--- config.mk ---
export PLATFORM = ihp-sg13g2
export DESIGN_NAME = intersection_scheduler
export DESIGN_NICKNAME = d
export VERILOG_FILES = /design/src/rtl/intersection_scheduler.sv
export SDC_FILE = /design/constraint.sdc
export NUM_CORES = 1
export LEC_CHECK = 0
export BUFFER_PORTS_ARGS = -buffer_cell sg13g2_buf_2
export CORE_ASPECT_RATIO = 0.9
export CORE_UTILIZATION = 54
export CTS_BUF_LIST = sg13g2_buf_8 sg13g2_buf_16
export DETAILED_ROUTE_END_ITERATION = 10
export PLACE_DENSITY = 0.84
export SETUP_SLACK_MARGIN = 0.5
export SYNTH_ARGS = -nofsm -noshare
export SYNTH_HDL_FRONTEND = slang
export SYNTH_SLANG_ARGS = --single-unit
export TNS_END_PERCENT = 5
--- constraint.sdc ---
create_clock -name clock -period 1.4 [get_ports clock]
set_input_delay 0.14 -clock clock [delete_from_list [all_inputs] [get_ports clock]]
set_output_delay 0.14 -clock clock [all_outputs]
set_load 0.005 [all_outputs]
--- src/rtl/intersection_scheduler.sv ---
// Two-road intersection phase sequencer with pedestrian walk phase and a shared countdown.
// Optional night-flash mode is compiled in with the NIGHT_FLASH_EN macro.
module intersection_scheduler #(
    parameter int CNT_W = 7,
    parameter int MAX_T = 99
) (
    input  logic             clock,
    input  logic             reset,
    input  logic             tick,
    input  logic             set_mode,
    input  logic [CNT_W-1:0] t_green,
    input  logic [CNT_W-1:0] t_yellow,
    input  logic [CNT_W-1:0] t_allred,
    input  logic [CNT_W-1:0] t_walk,
    input  logic             side_car,
    input  logic             ped_req,
    input  logic             night,
    output logic [2:0]       main_ryg,
    output logic [2:0]       side_ryg,
    output logic             walk,
    output logic [CNT_W-1:0] count,
    output logic [2:0]       phase
);

    typedef enum logic [2:0] {
        ST_MG    = 3'd0,
        ST_MY    = 3'd1,
        ST_AR1   = 3'd2,
        ST_WALK  = 3'd3,
        ST_SG    = 3'd4,
        ST_SY    = 3'd5,
        ST_AR2   = 3'd6,
        ST_FLASH = 3'd7
    } state_t;

    localparam logic [CNT_W-1:0] MAX_C = CNT_W'(MAX_T);
    localparam logic [CNT_W-1:0] ONE_C = CNT_W'(1);

    function automatic logic [CNT_W-1:0] clamp_dur(input logic [CNT_W-1:0] d);
        if (d == '0)
            return ONE_C;
        else if (d > MAX_C)
            return MAX_C;
        else
            return d;
    endfunction

    state_t           state_reg, state_next, end_state;
    logic [CNT_W-1:0] count_reg, count_next;
    logic             side_pend_reg, side_pend_next;
    logic             ped_pend_reg, ped_pend_next;
    logic [CNT_W-1:0] dur_green, dur_yellow, dur_allred, dur_walk;
    logic [CNT_W-1:0] dur_cur, dur_end;

`ifdef NIGHT_FLASH_EN
    logic flash_reg, flash_next;
`else
    logic unused_night;
    assign unused_night = night;
`endif

    assign dur_green  = clamp_dur(t_green);
    assign dur_yellow = clamp_dur(t_yellow);
    assign dur_allred = clamp_dur(t_allred);
    assign dur_walk   = clamp_dur(t_walk);

    // Phase that follows the current one when its countdown expires.
    always_comb begin
        end_state = state_reg;
        case (state_reg)
            ST_MG:   end_state = (side_pend_reg || ped_pend_reg) ? ST_MY : ST_MG;
            ST_MY:   end_state = ST_AR1;
            ST_AR1:  end_state = ped_pend_reg ? ST_WALK : ST_SG;
            ST_WALK: end_state = side_pend_reg ? ST_SG : ST_AR2;
            ST_SG:   end_state = ST_SY;
            ST_SY:   end_state = ST_AR2;
            ST_AR2:  end_state = ST_MG;
            default: end_state = state_reg;
        endcase
    end

    always_comb begin
        dur_cur = '0;
        case (state_reg)
            ST_MG, ST_SG:   dur_cur = dur_green;
            ST_MY, ST_SY:   dur_cur = dur_yellow;
            ST_AR1, ST_AR2: dur_cur = dur_allred;
            ST_WALK:        dur_cur = dur_walk;
            default:        dur_cur = '0;
        endcase
    end

    always_comb begin
        dur_end = '0;
        case (end_state)
            ST_MG, ST_SG:   dur_end = dur_green;
            ST_MY, ST_SY:   dur_end = dur_yellow;
            ST_AR1, ST_AR2: dur_end = dur_allred;
            ST_WALK:        dur_end = dur_walk;
            default:        dur_end = '0;
        endcase
    end

    always_comb begin
        state_next = state_reg;
        count_next = count_reg;
`ifdef NIGHT_FLASH_EN
        flash_next = flash_reg;
`endif
        if (!set_mode) begin
`ifdef NIGHT_FLASH_EN
            if (state_reg == ST_FLASH) begin
                if (!night) begin
                    state_next = ST_AR2;
                    count_next = dur_allred;
                end else if (tick) begin
                    flash_next = !flash_reg;
                end
            end else if (night) begin
                state_next = ST_FLASH;
                count_next = '0;
                flash_next = 1'b1;
            end else
`endif
            // A zero count only occurs after reset: load without waiting for a tick.
            if (count_reg == '0) begin
                count_next = dur_cur;
            end else if (tick) begin
                if (count_reg > ONE_C) begin
                    count_next = count_reg - ONE_C;
                end else begin
                    state_next = end_state;
                    count_next = dur_end;
                end
            end
        end
    end

    // Requests always latch; a simultaneous clear loses to the set.
    always_comb begin
        side_pend_next = side_car |
            (side_pend_reg & ~((state_next == ST_SG) && (state_reg != ST_SG)));
        ped_pend_next  = ped_req |
            (ped_pend_reg & ~((state_reg == ST_WALK) && (state_next != ST_WALK)));
    end

    always_ff @(posedge clock or posedge reset) begin
        if (reset) begin
            state_reg     <= ST_MG;
            count_reg     <= '0;
            side_pend_reg <= 1'b0;
            ped_pend_reg  <= 1'b0;
`ifdef NIGHT_FLASH_EN
            flash_reg     <= 1'b0;
`endif
        end else begin
            state_reg     <= state_next;
            count_reg     <= count_next;
            side_pend_reg <= side_pend_next;
            ped_pend_reg  <= ped_pend_next;
`ifdef NIGHT_FLASH_EN
            flash_reg     <= flash_next;
`endif
        end
    end

    always_comb begin
        main_ryg = 3'b100;
        side_ryg = 3'b100;
        walk     = 1'b0;
        if (!set_mode) begin
            case (state_reg)
                ST_MG:   main_ryg = 3'b001;
                ST_MY:   main_ryg = 3'b010;
                ST_SG:   side_ryg = 3'b001;
                ST_SY:   side_ryg = 3'b010;
                ST_WALK: walk     = 1'b1;
`ifdef NIGHT_FLASH_EN
                ST_FLASH: begin
                    main_ryg = {1'b0, flash_reg, 1'b0};
                    side_ryg = {flash_reg, 2'b00};
                end
`endif
                default: ;
            endcase
        end
    end

    assign count = count_reg;
    assign phase = state_reg;

endmodule

--- ihp-sg13g2_excerpts/config.mk ---
# Excerpt of ihp-sg13g2/config.mk
# The design's config.mk overrides what is set with ?=.
export DONT_USE_CELLS += \
sg13g2_lgcp_1 \
sg13g2_sighold \
sg13g2_slgcp_1 \
sg13g2_dfrbp_2
export IO_PLACER_V ?= Metal2
export IO_PLACER_H ?= Metal3
export MIN_ROUTING_LAYER    ?= Metal2
export MAX_ROUTING_LAYER    ?= Metal5
--- ihp-sg13g2_excerpts/tech.lef ---
# Excerpt of ihp-sg13g2/lef/sg13g2_tech.lef
LAYER Metal2
  TYPE ROUTING ;
  DIRECTION VERTICAL ;
  PITCH 0.48 ;
  WIDTH 0.20 ;
END Metal2
LAYER Metal3
  TYPE ROUTING ;
  DIRECTION HORIZONTAL ;
  PITCH 0.42 ;
  WIDTH 0.20 ;
END Metal3
LAYER Metal4
  TYPE ROUTING ;
  DIRECTION VERTICAL ;
  PITCH 0.48 ;
  WIDTH 0.20 ;
END Metal4
LAYER Metal5
  TYPE ROUTING ;
  DIRECTION HORIZONTAL ;
  PITCH 0.42 ;
  WIDTH 0.20 ;
END Metal5
# Excerpt of ihp-sg13g2/lef/sg13g2_stdcell.lef
SITE CoreSite
  CLASS CORE ;
  SIZE 0.48 BY 3.78 ;
END CoreSite
--- ihp-sg13g2_excerpts/setRC.tcl ---
# Excerpt of ihp-sg13g2/setRC.tcl
# kohm/um and pF/um, for estimates until the routed wires are extracted.
set_layer_rc -layer Metal2 -resistance 2.53519E-03 -capacitance 1.69121E-04
set_layer_rc -layer Metal3 -resistance 1.54329E-03 -capacitance 1.82832E-04
set_layer_rc -layer Metal4 -resistance 6.31424E-04 -capacitance 1.66454E-04
set_layer_rc -layer Metal5 -resistance 6.84051E-04 -capacitance 8.57431E-05
set_wire_rc -signal -resistance 2.07259E-03 -capacitance 1.73072E-04
set_wire_rc -clock -resistance 2.48603E-03 -capacitance 1.44812E-04
--- ihp-sg13g2_excerpts/cells.lib ---
/* An excerpt, not the whole library; the values are those that the flow read. Cells: for some kinds
   of gate, the type with the most instances after synthesis (run 1). It also covers part of the
   worst setup path after layout (run 1). Delay tables are given for some arcs of that path, cut to
   the rows and columns near its slews and loads. Of an arc's conditions, only those that set its
   delay on the path are kept. Other cells, attributes and tables are omitted. */
/* ihp-sg13g2/lib/sg13g2_stdcell_typ_1p20V_25C.lib */
library (sg13g2_stdcell_typ_1p20V_25C) {
  delay_model : table_lookup;
  capacitive_load_unit (1,pf);
  leakage_power_unit : "1pW";
  time_unit : "1ns";
  voltage_unit : "1V";
  nom_temperature : 25;
  nom_voltage : 1.2;
  operating_conditions (sg13g2_stdcell_typ_1p20V_25C) {
    process : 1;
    temperature : 25;
    voltage : 1.2;
  }
  lu_table_template (TIMING_DELAY_7x7ds1) {
    variable_1 : input_net_transition;
    variable_2 : total_output_net_capacitance;
  }
  cell (sg13g2_a21oi_1) {
    area : 9.072;
    cell_leakage_power : 114.477;
    pin (Y) {
      direction : "output";
      function : "!((A1*A2)+B1)";
      timing () {
        related_pin : "B1";
        timing_sense : negative_unate;
        timing_type : combinational;
        when : "(A1 * !A2)";
        cell_fall (TIMING_DELAY_7x7ds1) {
          index_1 ("0.0186, 0.0966");
          index_2 ("0.001, 0.0234");
          values ( \
            "0.0222611, 0.0743531", \
            "0.0440485, 0.120523" \
          );
        }
      }
    }
    pin (A1) {
      direction : "input";
      capacitance : 0.00301392;
      rise_capacitance : 0.00298592;
      fall_capacitance : 0.00304192;
    }
    pin (A2) {
      direction : "input";
      capacitance : 0.00304949;
      rise_capacitance : 0.00309582;
      fall_capacitance : 0.00300316;
    }
    pin (B1) {
      direction : "input";
      capacitance : 0.00287829;
      rise_capacitance : 0.0029488;
      fall_capacitance : 0.00280779;
    }
  }
  cell (sg13g2_buf_1) {
    area : 7.2576;
    pin (X) {
      direction : "output";
      function : "A";
      timing () {
        related_pin : "A";
        timing_sense : positive_unate;
        timing_type : combinational;
        cell_fall (TIMING_DELAY_7x7ds1) {
          index_1 ("0.0186, 0.0966");
          index_2 ("0.001, 0.0234, 0.039");
          values ( \
            "0.0526983, 0.107891, 0.142774", \
            "0.0854813, 0.142136, 0.177085" \
          );
        }
      }
    }
    pin (A) {
      direction : "input";
      capacitance : 0.00226339;
      rise_capacitance : 0.00229273;
      fall_capacitance : 0.00223405;
    }
  }
  cell (sg13g2_dfrbpq_1) {
    area : 48.9888;
    cell_leakage_power : 510.516;
    pin (Q) {
      direction : "output";
      function : "IQ";
    }
    pin (CLK) {
      direction : "input";
      capacitance : 0.00276968;
      rise_capacitance : 0.00296935;
      fall_capacitance : 0.00253673;
    }
    pin (D) {
      direction : "input";
      capacitance : 0.00141962;
      rise_capacitance : 0.00140953;
      fall_capacitance : 0.00142972;
    }
    pin (RESET_B) {
      direction : "input";
      capacitance : 0.00508666;
      rise_capacitance : 0.00509659;
      fall_capacitance : 0.00507838;
    }
    ff (IQ,IQN) {
      clear : "RESET_B'";
      clocked_on : "CLK";
      next_state : "D";
    }
  }
  cell (sg13g2_dfrbpq_2) {
    area : 50.8032;
    pin (Q) {
      direction : "output";
      function : "IQ";
      timing () {
        related_pin : "CLK";
        timing_sense : non_unate;
        timing_type : rising_edge;
        cell_fall (TIMING_DELAY_7x7ds1) {
          index_1 ("0.0186, 0.0966, 0.174");
          index_2 ("0.001, 0.0468");
          values ( \
            "0.166796, 0.229169", \
            "0.204373, 0.266674", \
            "0.229688, 0.291984" \
          );
        }
      }
    }
    pin (CLK) {
      direction : "input";
      capacitance : 0.00277906;
      rise_capacitance : 0.00297907;
      fall_capacitance : 0.00254571;
    }
    pin (D) {
      direction : "input";
      capacitance : 0.00142328;
      rise_capacitance : 0.00141333;
      fall_capacitance : 0.00143324;
    }
    pin (RESET_B) {
      direction : "input";
      capacitance : 0.00513072;
      rise_capacitance : 0.00514108;
      fall_capacitance : 0.00512209;
    }
    ff (IQ,IQN) {
      clear : "RESET_B'";
      clocked_on : "CLK";
      next_state : "D";
    }
  }
  cell (sg13g2_nand3_1) {
    area : 9.072;
    cell_leakage_power : 87.1848;
    pin (Y) {
      direction : "output";
      function : "!(A*B*C)";
    }
    pin (A) {
      direction : "input";
      capacitance : 0.00287977;
      rise_capacitance : 0.00291574;
      fall_capacitance : 0.0028438;
    }
    pin (B) {
      direction : "input";
      capacitance : 0.00300949;
      rise_capacitance : 0.00311491;
      fall_capacitance : 0.00290407;
    }
    pin (C) {
      direction : "input";
      capacitance : 0.00297917;
      rise_capacitance : 0.00310025;
      fall_capacitance : 0.00285809;
    }
  }
  cell (sg13g2_nor2_1) {
    area : 7.2576;
    cell_leakage_power : 82.9235;
    pin (Y) {
      direction : "output";
      function : "!(A+B)";
    }
    pin (A) {
      direction : "input";
      capacitance : 0.00304068;
      rise_capacitance : 0.00301218;
      fall_capacitance : 0.00306918;
    }
    pin (B) {
      direction : "input";
      capacitance : 0.00291906;
      rise_capacitance : 0.00299277;
      fall_capacitance : 0.00284534;
    }
  }
  cell (sg13g2_nor3_1) {
    area : 9.072;
    pin (Y) {
      direction : "output";
      function : "!(A+B+C)";
      timing () {
        related_pin : "B";
        timing_sense : negative_unate;
        timing_type : combinational;
        cell_rise (TIMING_DELAY_7x7ds1) {
          index_1 ("0.0186, 0.0966");
          index_2 ("0.001, 0.0234");
          values ( \
            "0.0713288, 0.270165", \
            "0.0964829, 0.298894" \
          );
        }
      }
    }
    pin (A) {
      direction : "input";
      capacitance : 0.00301098;
      rise_capacitance : 0.00297013;
      fall_capacitance : 0.00305182;
    }
    pin (B) {
      direction : "input";
      capacitance : 0.00302226;
      rise_capacitance : 0.00301265;
      fall_capacitance : 0.00303188;
    }
    pin (C) {
      direction : "input";
      capacitance : 0.00289876;
      rise_capacitance : 0.00297618;
      fall_capacitance : 0.00282134;
    }
  }
  cell (sg13g2_o21ai_1) {
    area : 9.072;
    cell_leakage_power : 126.64;
    pin (Y) {
      direction : "output";
      function : "!((A1+A2)*B1)";
    }
    pin (A1) {
      direction : "input";
      capacitance : 0.00337155;
      rise_capacitance : 0.00346418;
      fall_capacitance : 0.00327892;
    }
    pin (A2) {
      direction : "input";
      capacitance : 0.0033406;
      rise_capacitance : 0.00352754;
      fall_capacitance : 0.00315366;
    }
    pin (B1) {
      direction : "input";
      capacitance : 0.00320963;
      rise_capacitance : 0.00329962;
      fall_capacitance : 0.00311964;
    }
  }
  cell (sg13g2_or3_1) {
    area : 12.7008;
    pin (X) {
      direction : "output";
      function : "(A+B+C)";
      timing () {
        related_pin : "B";
        timing_sense : positive_unate;
        timing_type : combinational;
        cell_fall (TIMING_DELAY_7x7ds1) {
          index_1 ("0.0186, 0.0966");
          index_2 ("0.001, 0.0234, 0.039");
          values ( \
            "0.128107, 0.203094, 0.240933", \
            "0.156272, 0.231527, 0.269774" \
          );
        }
      }
    }
    pin (A) {
      direction : "input";
      capacitance : 0.00259423;
      rise_capacitance : 0.00260481;
      fall_capacitance : 0.00258366;
    }
    pin (B) {
      direction : "input";
      capacitance : 0.00252763;
      rise_capacitance : 0.00256438;
      fall_capacitance : 0.00249088;
    }
    pin (C) {
      direction : "input";
      capacitance : 0.00240308;
      rise_capacitance : 0.00249939;
      fall_capacitance : 0.00230678;
    }
  }
}
* Word level (Yosys, flattened, before mapping)
Cells that the tools add are included.
** Word-level totals
- Bits in registers :: 12
- Input port bits :: 35
** Cells by class
- Bitwise operators :: 7
- Eq/ne operators :: 15
- Add/sub/neg operators :: 1
- Magnitude comparators :: 5
- Mux-type cells :: 27
- Reductions and logical operators :: 18
** Operators with widths (count)
- two-way mux 7 bit :: 11
- case mux 7 bit (4 select lines) :: 2
- zero test 7 bit :: 5
- greater-than comparator 7 bit (second input constant) :: 4
- == test 3 bit (second input constant) :: 7
- two-way mux 3 bit :: 7
- case mux 3 bit (7 select lines) :: 1
- == test 3 x 2 -> 1 bit (second input constant) :: 4
- case mux 3 bit (2 select lines) :: 2
- OR reduction 2 bit :: 6
- greater-than comparator 7 x 1 -> 1 bit (second input constant) :: 1
- subtractor 7 x 1 -> 7 bit (second input constant) :: 1
- == test 3 x 1 -> 1 bit (second input constant) :: 2
- zero test 3 bit :: 2
- two-way mux 1 bit :: 3
- inequality test 3 x 2 -> 1 bit (second input constant) :: 1
- inequality test 3 bit (second input constant) :: 1
- NOT 1 bit :: 3
- bitwise AND 1 bit :: 2
- logical AND 1 bit :: 2
- two-way mux 2 bit :: 1
- OR 1 bit :: 2
- AND reduction 2 bit :: 1
- nonzero test 2 bit :: 1
- logical OR 1 bit :: 1

* Depth between registers and ports, before layout
Gate-level depths: netlist (run 1).
- Word-level depth :: 12
- Gate-level depth with buffers :: 7

* Worst setup path before layout (run 1)
Ideal clock, no wire load.
- Path type :: register to register
- From :: reg count_reg[1] (netlist: count[1])
- To :: reg count_reg[6] (netlist: count[6])
- Arrival time :: 1.029 ns
- Period minus slack after synthesis :: 1.148 ns
- Path slack :: 0.252 ns
- Library setup time :: 0.119 ns
- Required time :: 1.281 ns
- Stages on the path, launching flop included :: 6
- Cell sequence :: dfrbpq_1 nor4_2 nand3b_1 a21oi_2 nand3_1 a21o_1
** Between the ends
- Longest elaborated chain between the ends :: 4
** Ends and longest elaborated chain
- from (decl) :: line 49 : logic [CNT_W-1:0] count_reg, count_next;
- from (signal assigned) :: line 158 : count_reg <= count_next;
- subtractor 7 x 1 -> 7 bit or greater-than comparator 7 x 1 -> 1 bit (tied branches) :: line 130, 129
- two-way mux 7 bit :: line 129 : if (count_reg > ONE_C) begin
- two-way mux 7 bit :: line 128 : end else if (tick) begin
- two-way mux 7 bit :: line 126 : if (count_reg == '0) begin
Parallel ways exist; a longest one is shown, timed or not. The select of a mux whose other input is x is not followed.
A chain may end at the register's enable or synchronous reset.

* Final worst setup path (run 1)
- From :: reg count_reg[6] (netlist: count[6])
- To :: reg state_reg[1] (netlist: phase[1])
** Between the ends
- Longest elaborated chain between the ends :: 5
** Ends and longest elaborated chain
- greater-than comparator 7 x 1 -> 1 bit :: line 129
- two-way mux 3 bit :: line 129
- two-way mux 3 bit :: line 128
- two-way mux 3 bit (*) :: line 126
- two-way mux 3 bit (*) :: line 110 : if (!set_mode) begin
- via state_next[1] :: line 48 : state_t state_reg, state_next, end_state;
- to (signal assigned) :: line 157 : state_reg <= state_next;
- to (decl) :: line 48
Mark *: on every way through the listed nets, which the timed path passes. The rest lies on a longest branch.

* Cells and area after synthesis (run 1), for the excerpt's cell types
** Cells by type
- nand3_1 :: count 24, area of all instances 217.7 um^2
- a21oi_1 :: count 23, area of all instances 208.7 um^2
- o21ai_1 :: count 18, area of all instances 163.3 um^2
- nor2_1 :: count 16, area of all instances 116.1 um^2
- nor3_1 :: count 13, area of all instances 117.9 um^2
- dfrbpq_1 :: count 12, area of all instances 587.9 um^2
- buf_1 :: count 5, area of all instances 36.3 um^2
- or3_1 :: count 4, area of all instances 50.8 um^2
- types not in the excerpt (23) :: count 102, area of all instances 1139.3 um^2
- all cells :: count 217, area of all instances 2638.0 um^2

* Slew, load and delay along the final worst setup path (run 1)
Loads are pin plus wire capacitance. Wire resistance can move a delay away from a plain table lookup.
** Launch
- Path type :: register to register
- Launch clock arrival :: 0.1249 ns
** Arcs
- dfrbpq_2 :: timing arc CLK to Q, edge in and out rise to fall, input wire delay 0.0000 ns, input transition 0.0272 ns, load capacitance 0.0173 pF, arc delay 0.1930 ns
- or4_2 :: timing arc A to X, edge in and out fall to fall, input wire delay 0.0002 ns, input transition 0.0393 ns, load capacitance 0.0218 pF, arc delay 0.2863 ns
- or3_1 :: timing arc B to X, edge in and out fall to fall, input wire delay 0.0004 ns, input transition 0.0818 ns, load capacitance 0.0128 pF, arc delay 0.1905 ns
- buf_1 :: timing arc A to X, edge in and out fall to fall, input wire delay 0.0001 ns, input transition 0.0645 ns, load capacitance 0.0069 pF, arc delay 0.0868 ns
- buf_1 :: timing arc A to X, edge in and out fall to fall, input wire delay 0.0001 ns, input transition 0.0318 ns, load capacitance 0.0046 pF, arc delay 0.0671 ns
- buf_1 :: timing arc A to X, edge in and out fall to fall, input wire delay 0.0000 ns, input transition 0.0244 ns, load capacitance 0.0201 pF, arc delay 0.1021 ns
- nor3_1 :: timing arc B to Y, edge in and out fall to rise, input wire delay 0.0003 ns, input transition 0.0703 ns, load capacitance 0.0037 pF, arc delay 0.1120 ns
- a21oi_1 :: timing arc B1 to Y, edge in and out rise to fall, input wire delay 0.0000 ns, input transition 0.0922 ns, load capacitance 0.0071 pF, arc delay 0.0633 ns
** End of the path
- Arrival time :: 1.2272 ns
- Required time :: 1.3959 ns
- Path slack :: 0.1687 ns

==> results of run 1 <==
area by class of cell:
| class | instances | area share, % |
|---|---|---|
| clock buffers | 3 | 2.079 |
| clock inverters | 1 | 0.1599 |
| inverters | 9 | 1.439 |
| multi-input cells | 188 | 57.94 |
| flip-flops and latches | 12 | 17.54 |
| repair buffers | 83 | 20.84 |
through the flow:
stage | cells | worst slack [ns] | hold WS, ns
2_1_floorplan | 217 | 0.3008 | 0.2368
3_3_place_gp | 277 | 0.1520 | 0.3009
3_5_place_dp | 277 | 0.1546 | 0.3051
4_1_cts | 288 | 0.2048 | 0.1713
5_1_grt | 296 | 0.1185 | 0.1758
6_report | 296 | 0.1687 | 0.1736
cells in the mapped netlist (5+ instances only):
library cell | instances | area (um^2)
nand2_1 | 15 | 108.9
nor2_1 | 16 | 116.1
nand3_1 | 24 | 217.7
nor4_1 | 6 | 65.32
a221oi_1 | 11 | 159.7
inv_1 | 9 | 48.99
a21o_1 | 9 | 114.3
a21oi_1 | 23 | 208.7
dfrbpq_1 | 12 | 587.9
buf_1 | 5 | 36.29
o21ai_1 | 18 | 163.3
nand2b_1 | 9 | 81.65
nor3_1 | 13 | 117.9
placed cells by master, fill, tap and decap left out, drive strengths merged:
master,n
dfrbpq,12
o21ai,18
and2,4
inv,10
and4,4
a21oi,24
nor4,7
nand2,15
mux2,2
nand2b,9
and3,2
a221oi,11
nor2b,5
a21o,9
nand3,24
mux4,2
or3,4
or2,5
or4,2
buf,86
nand4,4
nand3b,4
nor3,13
a22oi,4
nor2,16
report_power, final:
group	internal [mW]	switching, mW	total, mW
registers	0.623	0.0978	0.721
clock network	0.160	0.0824	0.242
logic	0.461	0.545	1.01
total	1.24	0.725	1.97
final timing paths:
check / from / slack, ns / end / depth (start not counted)
setup / recovery: count[6] / 0.17 / phase[1] / 7
hold / removal: side_car / 0.17 / side_pend_reg / 2
setup reg to reg: count[6] / 0.17 / phase[1] / 7
hold reg to reg: count[3] / 0.35 / count[3] / 2
max in group asynchronous: reset / 0.81 / count[4] / 3
min in group asynchronous: reset / 0.29 / phase[2] / 2
per-layer routing:
layer	up-vias	wire (um)	part of all wire, %
Metal2	881	3397	47
Metal4	0	494	6.9
Metal5	-	0	0
Metal3	94	3314	46
Metal1	990	-	-
logic make-up after synthesis:
logic type,Yosys count,share of synthesized area [%]
AOI/OAI and AO/OA,66,26.68
DFF,12,22.28
buffers and inverters,17,4.264
and+or+nand+nor,118,42.51
muxes,4,4.264
critical path, delay by kind of cell (launching register included):
family	cells	cell delay, ns
compound gates	1	0.06
buf+inv	3	0.26
flops	1	0.19
simple gates	3	0.59
repair_timing:
item / CTS / global route
hold endpoints to repair: 0 / 0
pin swaps: 4 / 5
endpoints found under the setup margin: 19 / 19
setup buffers: 7 / 8
resized for setup: 6 / 7
==> results.toml, run 1 <==
[final_layout]
largest_reg_flops = 7
syn_to_final_growth_pct = 29.02
insertedDiodeCount = 0
layout.core_utilization_pct = 72.60
multi_input_area_um2 = 1972
final_cell_area_um2 = 3404
drive_gt1_share_pct = 25.34
fin_nets = 332
seq_area_um2 = 596.9
fillers = 246

[synthesis]
ys.flop_type = "dfrbpq_1"
syn_nets = 252
synth_cell_types = 31
synth_area_per_cell_um2 = 12.16
postSynthCellCount = 217
yosys_warnings = 1
synth_area_um2 = 2638
ys_seq_elements = 12
yosysSeqAreaShare_pct = 22.28

[global_route]
metal4_usage_pct = 0.1731
use_metal2_pct = 22.41
grt_usage_pct = 8.796
antenna_found_initial = 0
grt_start_max_net_pins = 9
grt_pass1_wl_um = 11400
grtUsagemetal3_pct = 13.75
gr-max-usage-layer = "Metal2"
first_global_vias = 1837
grt_overflow_total = 0

[floorplanning]
tap_cells = 0
die-area_um2 = 11010
io_pins = 52
floorplan.initialDensity_pct = 56.27
die_x_um = 108.7
fp-row-count = 17
fp.coreArea_um2 = 4688
die_h_um = 101.3

[setup_path]
worst-setup-path-type = "reg2reg"
cp_slowest_cell = "or4_2"
setup.worst_path.end_class = "flop"
path_cells = "or4_2, or3_1, buf_1, buf_1, buf_1, nor3_1, a21oi_1"
critPathMaxFanout = 4
slowest_delay_ns = 0.29
cpMostUsedCell = "buf_1"
critPathArrivalTime_ns = 1.23
critPathLaunchType = "flop"
cp.required_ns = 1.40

[sta]
rsz0062_at_grt = "true"
final_hold_viol_count = 0
fin_crit_ns = 1.231
slew-limit-headroom_pct = 86.63
period_share_pct = 87.95
slew_viol_final = 0
clock_skew_ns = 0.0002800
fanout_violations = 0
fmax_ghz = 0.8122
setup_viol = 0
worst_pin_slew_ns = 0.3352
tns_ns = 0

[placement]
gp_congestion = 0.5447
dpl-instance-area_um2 = 3168
portBuffers = 50
hpwl_um = 5875

[clocking]
cts_tree = "done"
holdBufCountCts = 0
clock_latency_ns = 0.13
clockRootBuffer = "buf_8"
cts.htree.levels = 1
path_clk_slew_ns = 0.03
cts.path.max_buffers = 2
clock-sinks = 12
cts_buffers = 3

[drt]
drc = 0
antenna_left = 0
drt-vias-per-instance = 6.639
drt_pass1_iterations = 4
wire_per_inst_um = 24.34
via_count = 1965
dr.first_iter.drc_count = 240
drt_wl_total_um = 7206

[pwr]
power_mw = 1.970
power_leakage_nw = 97.38
vdd_drop_max_v = 0.005858
powerDensity_nw_per_um2 = 578.8

[job]
drv_cap = 0

[status]
status = "finished, final reports clean"

[worst_hold_path]
hp-class = "in2reg"
Power figures use the tool's default switching activity.
==> run 2, diff against run 1 <==
--- a/config.mk
+++ b/config.mk
@@ -6,11 +6,13 @@
 export NUM_CORES = 1
 export LEC_CHECK = 0
 export BUFFER_PORTS_ARGS = -buffer_cell sg13g2_buf_2
+export CELL_PAD_IN_SITES_DETAIL_PLACEMENT = 0
+export CELL_PAD_IN_SITES_GLOBAL_PLACEMENT = 1
 export CORE_ASPECT_RATIO = 0.9
-export CORE_UTILIZATION = 54
+export CORE_UTILIZATION = 39
 export CTS_BUF_LIST = sg13g2_buf_8 sg13g2_buf_16
 export DETAILED_ROUTE_END_ITERATION = 10
-export PLACE_DENSITY = 0.84
+export PLACE_DENSITY = 0.83
 export SETUP_SLACK_MARGIN = 0.5
 export SYNTH_ARGS = -nofsm -noshare
 export SYNTH_HDL_FRONTEND = slang
==> run 2 against run 1 <==
  * Design area increased by 5.3%
  * Sequential power about the same
  * Final cell count increased by 2.7%
  * Non-clock buffer count increased by 8
  * Critical path depth decreased by 2
  * Combinational power increased by 9%
  * Worst setup slack improved by 0.025 ns
  * Global-route usage decreased by 1.1 points
  * Critical path type unchanged
  * Total power increased by 4.7%
==> results.toml, run 2 (same netlist as run 1, synthesis figures left out) <==
[final_layout]
fin_nets = 340
finalNonFillerCells = 304
drive_gt1_share_pct = 30.26
final_common_cell = "buf_2"
syn_to_final_growth_pct = 35.90
layout_common_cells = "buf_2 (56), buf_1 (31), nand3_1 (24)"
insertedDiodeCount = 0
largest_reg_flops = 7

[floorplanning]
tap_cells = 0
die_h_um = 113.0
die-area_um2 = 13750
io_pins = 52
fp.coreArea_um2 = 6532
floorplan.initialDensity_pct = 40.39
die_x_um = 121.7
fp-row-count = 20

[clocking]
path_clk_slew_ns = 0.03
cts.path.max_buffers = 2
cts_tree = "done"
clockRootBuffer = "buf_8"
cts_buffers = 3
cts.htree.levels = 1
clock_latency_ns = 0.13
clock-sinks = 12

[placement]
pre_cts_slack_ns = 0.1121
portBuffers = 50
hpwl_um = 6365
place_inst = 286
gp_congestion = 0.5431

[global_route]
grt_usage_pct = 7.726
first_global_vias = 1927
grt_pass1_wl_um = 12120
grt_start_max_net_pins = 9
grt_overflow_total = 0
antenna_found_initial = 0

[drt]
dr_wl_metal4_um = 221
drt-vias-per-instance = 6.421
via_count = 1952
drc = 0
wire_per_inst_um = 25.94
drt_pass1_iterations = 4
wirelength_metal2_um = 4134
dr.first_iter.drc_count = 111
drt_wl_total_um = 7887
antenna_left = 0
wl_metal3_um = 3531

[setup_path]
path_cells = "or4_2, or3_2, a21o_1, a221oi_1, a221oi_1"
crit_buf_inv = 0
cp.required_ns = 1.39
cpMostUsedCell = "a221oi_1"
r2r_slack_ns = 0.19
path_delay_family = "simple AND/OR/NAND/NOR gates"
reg2reg_to = "count[2]"
worstReg2RegStart = "count[1]"
critPathArrivalTime_ns = 1.20
worst-setup-path-type = "reg2reg"
slowest_delay_ns = 0.29
critPathMaxFanout = 4
rr_worst_depth = 5
setup.worst_path.end_class = "flop"
critPathLaunch = "count[1]"
critPathLaunchType = "flop"
cp_slowest_cell = "or4_2"

[sta]
setup_viol = 0
final_hold_viol_count = 0
clock_skew_ns = 0.002190
hold_slack_ns = 0.1697
worst_pin_slew_ns = 0.2549
fanout_violations = 0
period_share_pct = 86.18
slew-limit-headroom_pct = 89.83
rsz0062_at_grt = "true"
setup_ws_ns = 0.1934
fmax_ghz = 0.8288
fin_crit_ns = 1.207
tns_ns = 0
slew_viol_final = 0

[status]
status = "finished, final reports clean"

[pwr]
power_mw = 2.063
powerDensity_nw_per_um2 = 575.3
vdd_drop_max_v = 0.007388
power_leakage_nw = 199.7

[worst_hold_path]
worst_hold_startpoint = "side_car"
hold_end = "side_pend_reg"
hp-class = "in2reg"
whs_path_depth = 2

[job]
drv_cap = 0
run 2: changes by cell type in the layout (fill, tap and decap cells not counted), sizes merged:
cell  before  now
buf       86   94
run 2: metal layers:
| metal | vias to the layer above | part of all wire [%] | global-route usage, % |
|---|---|---|---|
| Metal4 | 0 | 2.8 | 0.1374 |
| Metal3 | 52 | 45 | 12.60 |
| Metal1 | 1004 | - | - |
| Metal2 | 896 | 52 | 18.86 |
| Metal5 | - | 0 | 0 |
run 2: what timing repair did:
| action | CTS | global route |
|---|---|---|
| hold buffers | 0 | 0 |
| setup buffers | 4 | 10 |
| gates resized for setup | 13 | 16 |
| endpoints found under the hold margin | 0 | 0 |
| pin swaps | 5 | 12 |
| setup endpoints to repair | 19 | 21 |
run 2: report_power, final:
part	switching [mW]	internal (mW)
Clock	0.0861	0.160
Combinational	0.572	0.524
Sequential	0.0959	0.624
run 2: cell type report:
class | instances | area [um^2]
inverters | 9 | 50.80
repair buffers | 91 | 818.3
clock inverters | 1 | 5.443
clock buffers | 3 | 70.76
multi-input cells | 188 | 2038
flip-flops and latches | 12 | 602.4
fillers | 404 | 2947
run 2: stage by stage:
step | util [%] | area, um^2
final | 54.89 | 3585
after global routing | 54.89 | 3585
after CTS | 52.36 | 3420
after detailed placement | 49.58 | 3239
after global placement | 49.58 | 3239
after floorplan | - | 2645
run 2: worst max-delay path by stage:
| stage | end | slack, ns | cells past startpoint |
|---|---|---|---|
| 2_1_floorplan | count[2] | 0.30 | 6 |
| 3_3_place_gp | count[3] | 0.11 | 6 |
| 3_5_place_dp | count[3] | 0.11 | 6 |
| 4_1_cts | count[5] | 0.19 | 7 |
| 5_1_grt | count[3] | 0.12 | 8 |
| 6_report | count[2] | 0.19 | 5 |
run 2: worst register-to-register path: stages (launching register included):
cell and delay (ns):
dfrbpq_2 0.20, or4_2 0.29, or3_2 0.21, a21o_1 0.13, a221oi_1 0.12, a221oi_1 0.12
